===== config.mk =====
export PLATFORM = ihp-sg13g2
export DESIGN_NAME = twiddle_factor_index
export DESIGN_NICKNAME = d
export VERILOG_FILES = /design/src/rtl/tfi_pkg.sv /design/src/rtl/tfi_stage_encoder.sv /design/src/rtl/twiddle_factor_index.sv
export SDC_FILE = /design/constraint.sdc
export NUM_CORES = 1
export LEC_CHECK = 0
export BUFFER_PORTS_ARGS = -buffer_cell sg13g2_buf_1
export CAP_MARGIN = 30
export CORE_AREA = 20 20 83 86
export CTS_CLUSTER_SIZE = 5
export DETAILED_ROUTE_END_ITERATION = 8
export DIE_AREA = 0 0 103 106
export GPL_ROUTABILITY_DRIVEN = 0
export GPL_TIMING_DRIVEN = 0
export HOLD_SLACK_MARGIN = 0.15
export SETUP_SLACK_MARGIN = 0.2
export SYNTH_ARGS = -nofsm -noshare
export SYNTH_HDL_FRONTEND = slang
export SYNTH_SLANG_ARGS = --single-unit

===== constraint.sdc =====
create_clock -name clk -period 1.1 [get_ports clk]
set_input_delay 0.055 -clock clk [delete_from_list [all_inputs] [get_ports clk]]
set_output_delay 0.055 -clock clk [all_outputs]
set_load 0.01 [all_outputs]

===== src/rtl/tfi_pkg.sv =====
// tfi_pkg: shared constants and types for the twiddle-factor index generator.
//   LOG2N_DEFAULT : default log2 of the FFT size (64-point transform)
//   N_HALF        : indices emitted per stage sequence for the default size
//   tfi_idx_t     : twiddle ROM index type for the default size
//   tfi_state_e   : control FSM states
package tfi_pkg;

   localparam int LOG2N_DEFAULT = 6;
   localparam int N_HALF        = 1 << (LOG2N_DEFAULT - 1);

   typedef logic [LOG2N_DEFAULT-1:0] tfi_idx_t;

   typedef enum logic {
      IDLE = 1'b0,
      RUN  = 1'b1
   } tfi_state_e;

endpackage


===== src/rtl/tfi_stage_encoder.sv =====
// tfi_stage_encoder: combinational one-hot to binary priority encoder.
// The lowest set bit wins, so a multi-hot select degrades to its lowest stage.
//   sel  : W-bit stage select (one-hot expected)
//   idx  : index of the lowest set bit of sel (0 when sel is zero)
//   zero : high when no bit of sel is set
module tfi_stage_encoder #(
   parameter int W  = 6,
   parameter int KW = $clog2(W)
) (
   input  logic [W-1:0]  sel,
   output logic [KW-1:0] idx,
   output logic          zero
);

   always_comb begin
      idx  = '0;
      zero = 1'b1;
      // Scan from the top down so the lowest set bit is the last to assign.
      for (int b = W - 1; b >= 0; b--) begin
         if (sel[b]) begin
            idx  = KW'(b);
            zero = 1'b0;
         end
      end
   end

endmodule


===== src/rtl/twiddle_factor_index.sv =====
// twiddle_factor_index: twiddle ROM index sequencer for one radix-2 FFT stage.
// A start pulse latches the stage (lowest set bit of the one-hot select) and
// the block then emits N/2 registered indices, one per clock.
// Build option: define TFI_DIF_EN for decimation-in-frequency ordering,
// out = (i mod 2^(LOG2N-1-k)) << k; otherwise DIT ordering,
// out = (i mod 2^k) << (LOG2N-1-k).
//   clk   : rising-edge clock
//   rst   : asynchronous active-high reset
//   stage : one-hot stage select, sampled only when start is accepted
//   start : single-cycle request to begin a stage sequence
//   out   : registered twiddle ROM index
//   valid : out holds a sequence index this cycle
//   done  : high together with the last valid index of a sequence
//
// state | meaning
// ------+------------------------------------------------------------
// IDLE  | waiting for start with a non-zero stage; outputs held at 0
// RUN   | emitting indices; leaves on the edge after the done cycle
module twiddle_factor_index
   import tfi_pkg::*;
#(
   parameter int LOG2N = LOG2N_DEFAULT
) (
   input  logic             clk,
   input  logic             rst,
   input  logic [LOG2N-1:0] stage,
   input  logic             start,
   output logic [LOG2N-1:0] out,
   output logic             valid,
   output logic             done
);

   localparam int KW = $clog2(LOG2N);
   localparam int CW = LOG2N - 1;

   tfi_state_e       state_q, state_n;
   logic [CW-1:0]    cnt_q, cnt_n;
   logic [KW-1:0]    k_q, k_n;
   logic [LOG2N-1:0] out_n;
   logic             valid_n, done_n;

   logic [KW-1:0]    enc_k;
   logic             enc_zero;

   logic [LOG2N-1:0] iw, mask, idx_val;
   logic [KW-1:0]    sh;

   tfi_stage_encoder #(
      .W  (LOG2N),
      .KW (KW)
   ) u_enc (
      .sel  (stage),
      .idx  (enc_k),
      .zero (enc_zero)
   );

   assign iw = {1'b0, cnt_q};
   assign sh = KW'(LOG2N - 1) - k_q;

`ifdef TFI_DIF_EN
   assign mask    = (LOG2N'(1) << sh) - LOG2N'(1);
   assign idx_val = (iw & mask) << k_q;
`else
   assign mask    = (LOG2N'(1) << k_q) - LOG2N'(1);
   assign idx_val = (iw & mask) << sh;
`endif

   always_comb begin
      state_n = state_q;
      cnt_n   = cnt_q;
      k_n     = k_q;
      out_n   = '0;
      valid_n = 1'b0;
      done_n  = 1'b0;
      case (state_q)
         IDLE: begin
            if (start && !enc_zero) begin
               // Index 0 is always 0, so the first output needs no shift logic.
               state_n = RUN;
               k_n     = enc_k;
               cnt_n   = CW'(1);
               valid_n = 1'b1;
            end
         end
         RUN: begin
            if (done) begin
               state_n = IDLE;
               cnt_n   = '0;
            end else begin
               out_n   = idx_val;
               valid_n = 1'b1;
               done_n  = &cnt_q;
               cnt_n   = cnt_q + CW'(1);
            end
         end
         default: begin
            state_n = IDLE;
            cnt_n   = '0;
         end
      endcase
   end

   always_ff @(posedge clk or posedge rst) begin
      if (rst) begin
         state_q <= IDLE;
         cnt_q   <= '0;
         k_q     <= '0;
         out     <= '0;
         valid   <= 1'b0;
         done    <= 1'b0;
      end else begin
         state_q <= state_n;
         cnt_q   <= cnt_n;
         k_q     <= k_n;
         out     <= out_n;
         valid   <= valid_n;
         done    <= done_n;
      end
   end

endmodule


# ---- Yosys cells after proc, flatten, opt, wreduce, memory -nomap -nowiden
# Cells that the tools add are included.
dict set report op_classes {
  addsub 3
  n_mul 0
  n_div 0
  magnitude_cmp 0
  eq_ne 1
  shifts 2
  n_mux 22
  n_bitwise 2
  reduce_logical 4
}
# operator n
set ops {}
lappend ops {{$mux W3} 6}
lappend ops {{$mux W6} 2}
lappend ops {{$mux W1} 10}
lappend ops {{$mux W5} 2}
lappend ops {{$pmux W5 S2} 1}
lappend ops {{$and A5 B6 Y6} 1}
lappend ops {{$shl A1 B3 Y6 const A} 1}
lappend ops {{$shl A6 B3 Y6} 1}
lappend ops {{$sub A6 B2 Y6 const B} 1}
lappend ops {{$add A5 B1 Y5 const B} 1}
lappend ops {{$reduce_and A5 Y1} 1}
lappend ops {{$sub A3 B3 Y3 const A} 1}
lappend ops {{$ne A2 B2 Y1 const B} 1}
lappend ops {{$pmux W1 S2} 1}
lappend ops {{$reduce_and A2 Y1} 1}
lappend ops {{$logic_and A1 B1 Y1} 1}
lappend ops {{$logic_not A1 Y1} 1}
lappend ops {{$not A1 Y1} 1}
dict set report word_totals {
  reg_bits 16
  latchBits 0
  ramBits 0
  romBits 0
  input_bits 9
  output_inout_bits 8
  wordCells 39
  memories 0
}

# ---- Logic depth before layout (Yosys ltp)
# Gate-level depths: netlist of run 1.
dict set report logic_depth {
  ltp_word 10
  mapped_depth 5
  mapped_depth_nobuf 4
}

# ---- Hierarchy
# From an unflattened synthesis of run 1, not the netlist that was laid out.
dict set report hier_totals {
  cells_unflattened 84
  hier_area_um2 1485.8
}
# mod instances cells_per_inst area_per_inst_um2 seq_area_each_um2
set by_module_without_submodules {}
lappend by_module_without_submodules {twiddle_factor_index 1 74 1386.0 734.8}
lappend by_module_without_submodules {tfi_stage_encoder 1 10 99.8 0.0}

# ---- Least setup slack after synthesis of run 1
# Ideal clock, no wire load.
dict set report synth_path {
  path_type {reg-to-reg}
  start {register k_q[0]}
  end {register out[4]}
  arrival_ps 664
  required_time_ps 981
  setup_slack_ps 318
  stages_incl_launch_ff 6
  n_path_buf 1
  period_less_slack_ps 782
  path_cell_list {dfrbpq_1 -> buf_1 -> mux2_1 -> nand2_1 -> o21ai_1 -> a21o_1}
}
dict set report synth_between {
  elab_chain_len 6
  word_cells_on_any_way 7
  classes_between {2 x add/sub; 2 x shift; 2 x mux; 1 x bitwise}
}
# element line
set synth_lines {}
lappend synth_lines {{start: declaration} twiddle_factor_index.sv:38} ;# logic [KW-1:0] k_q, k_n;
lappend synth_lines {{start signal: assignment} twiddle_factor_index.sv:114} ;# k_q <= k_n;
lappend synth_lines {{$shl A1 B3 Y6} twiddle_factor_index.sv:64} ;# assign mask = (LOG2N'(1) << k_q) - LOG2N'(1);
lappend synth_lines {{$sub A6 B2 Y6} twiddle_factor_index.sv:64}
lappend synth_lines {{$and A5 B6 Y6} twiddle_factor_index.sv:65} ;# assign idx_val = (iw & mask) << sh;
lappend synth_lines {{$shl A6 B3 Y6 *} twiddle_factor_index.sv:65}
lappend synth_lines {{$mux W6 *} twiddle_factor_index.sv:86} ;# if (done) begin
lappend synth_lines {{$mux W6 *} twiddle_factor_index.sv:75} ;# case (state_q)
lappend synth_lines {{named net out_n[4]} twiddle_factor_index.sv:39} ;# logic [LOG2N-1:0] out_n;
lappend synth_lines {{end signal: assignment} twiddle_factor_index.sv:115} ;# out <= out_n;
lappend synth_lines {{end: declaration} twiddle_factor_index.sv:28} ;# output logic [LOG2N-1:0] out,
# The timed path passes the listed nets; every way through them passes the cells marked *.
# A chain may end at the register's enable or synchronous reset.

# ---- Worst setup path in the final report of run 1
dict set report layout_path {
  start {register state_q}
  end {register cnt_q[2]}
}
dict set report layout_between {
  elab_chain_len 2
  word_cells_on_any_way 3
  classes_between {1 x eq/ne; 1 x mux; 1 x bitwise}
}
# element line
set layout_lines {}
lappend layout_lines {{start: declaration} twiddle_factor_index.sv:36} ;# tfi_state_e state_q, state_n;
lappend layout_lines {{start signal: assignment} twiddle_factor_index.sv:112} ;# state_q <= state_n;
lappend layout_lines {{$not A1 Y1 (no line)} n/a}
lappend layout_lines {{$pmux W5 S2 / $ne A2 B2 Y1 (equally long branches)} n/a}
lappend layout_lines {{end signal: assignment} twiddle_factor_index.sv:113} ;# cnt_q <= cnt_n;
lappend layout_lines {{end: declaration} twiddle_factor_index.sv:37} ;# logic [CW-1:0] cnt_q, cnt_n;
# Parallel ways exist; a longest one is shown, timed or not.

==> out/qor.csv, run 1 <==
stage,metric,value,unit
run_status,status,"complete, no violations",
critical_path,end_kind,flip-flop,
floorplanning,initial_core_util,0.362,
placement,dp_hpwl,1.89,mm
yosys,synth_comb_area_leader,simple AND/OR/NAND/NOR gates,
yosys,netlist_instances,85,
clock_network,cts_tree,built,
clock_network,h-tree-depth,2,
floorplanning,die_w,103,um
sta,slew_headroom,0.872,
sta,rsz0062_at_grt,true,
power_and_ir_drop,p_leak,138,nW
clock_network,root_buffer,buf_2,
critical_path,start_kind,flip-flop,
sta,fin_crit,0.820,ns
critical_path,cp_num_buf_inv,0,
placement,dp.cells,103,
route,wirelength,2.61,mm
floorplanning,core.rowCount,16,
clock_network,cts_buffers,5,
yosys,ys_seq_area_frac,0.538,
power_and_ir_drop,powerDensity,1210,nW/um^2
sta,finalSetupTns,0,ns
final_layout,fin_area,1660,um^2
sta,slew_viol_final,0,
placement,io_buffers,15,
critical_path,critical_path.top_delay_family,simple AND/OR/NAND/NOR gates,
yosys,synth_warnings,1,
critical_path,max_stage_delay,0.25,ns
critical_path,crit_required,1.18,ns
clock_network,clk_latency,0.19,ns
route,viasPerCell,6.04,
final_layout,diodes,0,
floorplanning,die_h,106,um
route,dr.pass1.iters,4,
final_layout,fin_nets,125,
power_and_ir_drop,switching_share,0.287,
critical_path,reg2reg_slack,0.28,ns
sta,drv_fanout,0,
critical_path,slowest_stage,dfrbpq_1,
power_and_ir_drop,power_frac_comb,0.306,
critical_path,cp_max_fo,7,
route,num_vias,695,
yosys,ys_ff_latch,15,
power_and_ir_drop,power_frac_seq,0.586,
power_and_ir_drop,finalPower,2.00,mW
critical_path,timing.rr.end,cnt_q[2]$_DFFE_PP0P_,
yosys,synth.distinct_cells,20,
power_and_ir_drop,p_clk_frac,0.108,
yosys,avgSynthCellArea,16.1,um^2
clock_network,cts_buffer_depth,2,
global_routing,grt_first_pass_wirelength,4.28,mm
final_layout,syn2layout_area_growth,21.4,%
critical_path,cp_cell_sequence,"nor2b_2, nand2_1, nand2_1, a21o_1",
power_and_ir_drop,net-switching-power,0.576,mW
hold_path,hold_path_class,in2reg,
global_routing,grt_antenna_before_repair,0,
global_routing,grt-ovfl-total,0,
power_and_ir_drop,ir_drop,5.35,mV
sta,hold_viol,0,
yosys,synth-compound-area-share,0.165,
critical_path,crit_end,cnt_q[2]$_DFFE_PP0P_,
final_layout,fin_cells,115,
final_layout,drive_gt1_frac,0.0783,
critical_path,timing.rr.start,state_q$_DFF_PP0_,
sta,tightest_slew,0.320,ns
yosys,synth_nets,94,
critical_path,cp_common_cell,nand2_1,
placement,placed_area,1500,um^2
yosys,synthMuxAreaShare,0.0266,
floorplanning,fp.coreArea,3770,um^2
floorplanning,nWellTaps,0,
yosys,synthXorXnorAreaFrac,0,
route,final_antenna_net_count,0,
job,max-cap-violations,0,
yosys,netlist_area,1370,um^2
sta,period_share,0.745,
global_routing,grt_usage,0.0381,
sta,fin_skew,0.00794,ns
global_routing,grt_pass1_vias,680,
critical_path,rr_worst_depth,4,
clock_network,clkTransAtPathRegs,0.05,ns
route,wire_per_inst,22.7,um
route,drc,0,
yosys,yosys.area_share.simple,0.227,
critical_path,path_depth,4,
clock_network,cts.sinks,15,
floorplanning,die_area,10900,um^2
global_routing,grt_max_degree,9,
route,drt_iter0_drc,46,
critical_path,cp.arrival,0.90,ns
sta,fmax,1.22,GHz
floorplanning,ios,17,
critical_path,crit_type,reg2reg,
power_and_ir_drop,internal-power,1.43,mW
sta,setup_viol,0,
critical_path,crit_start,state_q$_DFF_PP0_,
[stage by stage]
| stage | hold slack (ns) | setup WS [ns] | util |
|---|---|---|---|
| after CTS | 0.153 | 0.232 | 0.437 |
| after global routing | 0.166 | 0.189 | 0.439 |
| after global placement | 0.291 | 0.210 | 0.391 |
| final | 0.158 | 0.280 | 0.439 |
| after floorplan | 0.191 | 0.318 | - |
| after detailed placement | 0.289 | 0.189 | 0.397 |
[Yosys cell counts]
cell type | n | area [um^2]
nand3_1 | 1 | 9.07
dfrbpq_1 | 15 | 735
a22oi_1 | 3 | 32.5
a21o_1 | 3 | 38.1
nor2b_1 | 3 | 27.2
buf_1 | 2 | 14.5
o21ai_1 | 10 | 90.7
nor2_1 | 6 | 43.5
nor3_1 | 3 | 27.2
mux2_1 | 2 | 36.3
nand2_1 | 10 | 72.6
or4_1 | 1 | 14.5
and3_1 | 3 | 38.1
tielo | 1 | 7.26
inv_1 | 7 | 38.1
nor4_1 | 2 | 21.8
nand2b_1 | 3 | 27.2
a21oi_1 | 7 | 63.5
nand4_1 | 1 | 10.9
or2_1 | 2 | 18.1
[state kept, by name, indices dropped and copies added, names as in the netlist]
register	cells
cnt_q	5
out	5
k_q	3
done	1
state_q	1
[per-layer routing]
metal | routed length, um | track usage | vias up
Metal1 | - | - | 362
Metal2 | 1440 | 0.107 | 321
Metal3 | 1110 | 0.0540 | 12
Metal4 | 57 | 0 | 0
Metal5 | 0 | 0 | -
[worst min path at each step]
stage,start,endpoint,cells after the start
after floorplan,stage[0],k_q[0]$_DFFE_PP0P_,3
after detailed placement,out[2]$_DFF_PP0_,out[2],1
after CTS,stage[2],k_q[0]$_DFFE_PP0P_,4
after global routing,start,cnt_q[1]$_DFFE_PP0P_,4
final,start,cnt_q[1]$_DFFE_PP0P_,4
after global placement,out[1]$_DFF_PP0_,out[1],1
[placed cells by master (no fill, tap or decap)]
master,instances
a21o_1,3
inv_1,8
nor2b_1,2
or2_1,2
nor4_1,2
nand2_1,10
nor2_1,6
tielo,1
a21oi_2,1
nor3_1,3
mux2_1,2
a21oi_1,6
and3_1,3
buf_2,7
nand2b_1,3
or4_1,1
a22oi_1,3
buf_1,18
nor2b_2,1
nand4_1,1
o21ai_1,10
nand3_1,1
dlygate4sd3_1,6
dfrbpq_1,15
[worst reg2reg max path: cells and delay by family, from the launching register on]
| kind | cells | stage delay [ns] |
|---|---|---|
| DFF | 1 | 0.25 |
| AOI/OAI and AO/OA | 1 | 0.10 |
| and+or+nand+nor | 3 | 0.36 |
[area by class of cell]
class / count / area, um^2
fill: 242 / 2120
sequential: 15 / 735
timing repair buffer: 24 / 230
tie: 1 / 7.26
inverter: 7 / 38.1
clock inverter: 1 / 5.44
multi-input combinational: 60 / 581
buffer: 2 / 16.3
clock buffer: 5 / 45.4
[power by group through the flow]
stage,clock [mW],sequential (mW),combinational (mW)
floorplan,0,1.17,0.418
global placement,0,1.17,0.554
detailed placement,0,1.18,0.580
CTS,0.222,1.17,0.601
global route,0.250,1.19,0.693
finish,0.216,1.17,0.614
[kinds of logic after synthesis]
group	after synthesis
DFF	15
buffers and inverters	9
and+or+nand+nor	35
AOI/OAI and AO/OA	23
other	1
muxes	2
[repair_timing]
| item | CTS | global route |
|---|---|---|
| endpoints found under the hold margin | 3 | 0 |
| endpoints found under the setup margin | 1 | 4 |
| setup buffers | 0 | 0 |
| resized for setup | 1 | 3 |
| hold buffers | 6 | 0 |
Note: power is estimated with default switching activity, not from simulation.
==> run 2, diff against run 1 <==
clock period = 0.8 ns   (was 1.1 ns; I/O delays follow)
==> run 2 against run 1 <==
Compared with the run above:
- clock power is 56% higher
- sequential power is 41% higher
- design area is 5.5% higher
- non-clock buffer count is 8 higher
- largest power group unchanged
==> out/qor.csv, run 2 (same netlist as run 1, synthesis figures left out) <==
stage,metric,value,unit,change
placement,dp_hpwl,1.94,mm,+2.8%
sta,finalSetupTns,0,ns,unchanged
global_routing,grt_max_degree,9,,unchanged
route,num_vias,703,,+1.2%
sta,hold_viol,0,,unchanged
final_layout,drive_gt1_frac,0.184,,+0.106
critical_path,start_kind,flip-flop,,
sta,slew_viol_final,0,,unchanged
floorplanning,nWellTaps,0,,unchanged
final_layout,largest_registers,"cnt_q x5, out x5, k_q x3",,
run_status,status,"complete, no violations",,
sta,drv_fanout,0,,unchanged
placement,io_buffers,15,,unchanged
floorplanning,die_h,106,um,unchanged
final_layout,diodes,0,,unchanged
clock_network,h-tree-depth,2,,unchanged
job,max-cap-violations,0,,unchanged
placement,dp.cells,103,,unchanged
sta,fin_crit,0.767,ns,-0.0532 ns
final_layout,final_common_cell,buf_1,,
final_layout,fin_area,1750,um^2,+5.5%
sta,fin_skew,0.0159,ns,+0.00793 ns
sta,hold_slack,0.104,ns,-0.0546 ns
route,wire_per_inst,21.9,um,-3.4%
floorplanning,initial_core_util,0.362,,unchanged
clock_network,cts.sinks,15,,unchanged
clock_network,root_buffer,buf_2,,
sta,tightest_slew,0.248,ns,-0.0718 ns
floorplanning,ios,17,,unchanged
power_and_ir_drop,powerDensity,1750,nW/um^2,+45%
sta,rsz0062_at_grt,true,,
final_layout,fin_cells,125,,+8.7%
floorplanning,die_w,103,um,unchanged
clock_network,cts_buffers,5,,unchanged
route,wl_metal4,41,um,-28%
sta,slew_headroom,0.901,,+0.0286
route,final_antenna_net_count,0,,unchanged
hold_path,hold_path_class,in2reg,,
final_layout,final_core_util,0.463,,+0.0240
sta,period_share,0.958,,+0.213
final_layout,syn2layout_area_growth,28.0,%,
power_and_ir_drop,ir_drop,8.67,mV,+62%
route,drt_iter0_drc,44,,-4.3%
sta,fmax,1.30,GHz,+6.9%
route,viasPerCell,5.62,,-6.9%
critical_path,end_kind,flip-flop,,
route,drc,0,,unchanged
route,top_layer,Metal4,,
final_layout,fin_nets,133,,+6.4%
final_layout,layout_common_cells,"buf_1 (33), o21ai_1 (10), dfrbpq_1 (10), inv_1 (8)",,
route,dr.pass1.iters,4,,unchanged
floorplanning,die_area,10900,um^2,unchanged
floorplanning,fp.coreArea,3770,um^2,unchanged
global_routing,grt_first_pass_wirelength,4.31,mm,+0.65%
clock_network,cts_buffer_depth,2,,unchanged
clock_network,clk_latency,0.19,ns,about the same
global_routing,grt_pass1_vias,700,,+2.9%
route,wl_metal2,1.57,mm,+9.0%
global_routing,grt-ovfl-total,0,,unchanged
global_routing,grt_usage,0.0381,,-0.0000963
critical_path,crit_type,reg2reg,,
critical_path,cp.arrival,0.85,ns,-0.05 ns
route,wl_metal3,1.13,mm,+1.4%
clock_network,cts_tree,built,,
route,wirelength,2.74,mm,+5.0%
clock_network,clkTransAtPathRegs,0.06,ns,about the same
sta,setup_viol,0,,unchanged
floorplanning,core.rowCount,16,,unchanged
global_routing,grt_antenna_before_repair,0,,unchanged
power_and_ir_drop,p_leak,131,nW,-4.6%
critical_path,crit_required,0.88,ns,-0.30 ns
critical_path,cp_max_fo,6,,-1
placement,placed_area,1530,um^2,+2.4%
-- run 2: cell types whose count changed in the layout (fill, tap and decap cells not counted), sizes merged --
cell / change
buf: +16
dlygate4sd3: -6
-- run 2: worst max-delay path, stage by stage, from the launching register on --
cell and delay, ns:
dfrbpq_1 0.25, nand4_1 0.15, inv_1 0.07, o21ai_1 0.07, a21o_1 0.12
-- run 2: power breakdown --
group,switching (mW),internal (mW)
clock network,0.181,0.155
logic,0.532,0.536
registers,0.185,1.47
-- run 2: metrics by stage --
step | setup WS (ns) | total power [mW]
2_1_floorplan | 0.0871 | 2.26
3_3_place_gp | -0.0646 | 2.46
3_5_place_dp | -0.0863 | 2.52
4_1_cts | 0.0328 | 2.98
5_1_grt | -0.0166 | 3.24
6_report | 0.0332 | 3.05
-- run 2: final timing paths --
check | slack [ns] | depth (start not counted) | end | start
min reg2reg | 0.33 | 2 | cnt_q[1]$_DFFE_PP0P_ | cnt_q[1]$_DFFE_PP0P_
max in group asynchronous | 0.44 | 3 | k_q[0]$_DFFE_PP0P_ | rst
min | 0.10 | 4 | k_q[1]$_DFFE_PP0P_ | stage[0]
max | 0.03 | 4 | cnt_q[4]$_DFFE_PP0P_ | cnt_q[2]$_DFFE_PP0P_
max reg2reg | 0.03 | 4 | cnt_q[4]$_DFFE_PP0P_ | cnt_q[2]$_DFFE_PP0P_
min in group asynchronous | 0.28 | 3 | k_q[2]$_DFFE_PP0P_ | rst
-- run 2: timing repair --
| action | CTS | global route |
|---|---|---|
| pin swaps | 1 | 3 |
| resized for setup | 5 | 5 |
| setup buffers | 11 | 3 |
| endpoints found under the setup margin | 15 | 16 |
| hold endpoints to repair | 4 | 3 |
-- run 2: layout make-up --
class,instances,area [um^2]
flip-flops and latches,15,744
multi-input cells,60,617
repair buffers,32,247
plain buffers,2,30.8
clock buffers,7,59.9
tie cells,1,7.26
clock inverters,1,5.44
inverters,7,38.1
fillers,243,2020
-- run 2: layer usage --
metal	track usage	vias up
Metal5	0	-
Metal4	0	0
Metal3	0.0573	11
Metal2	0.102	312
Metal1	-	380
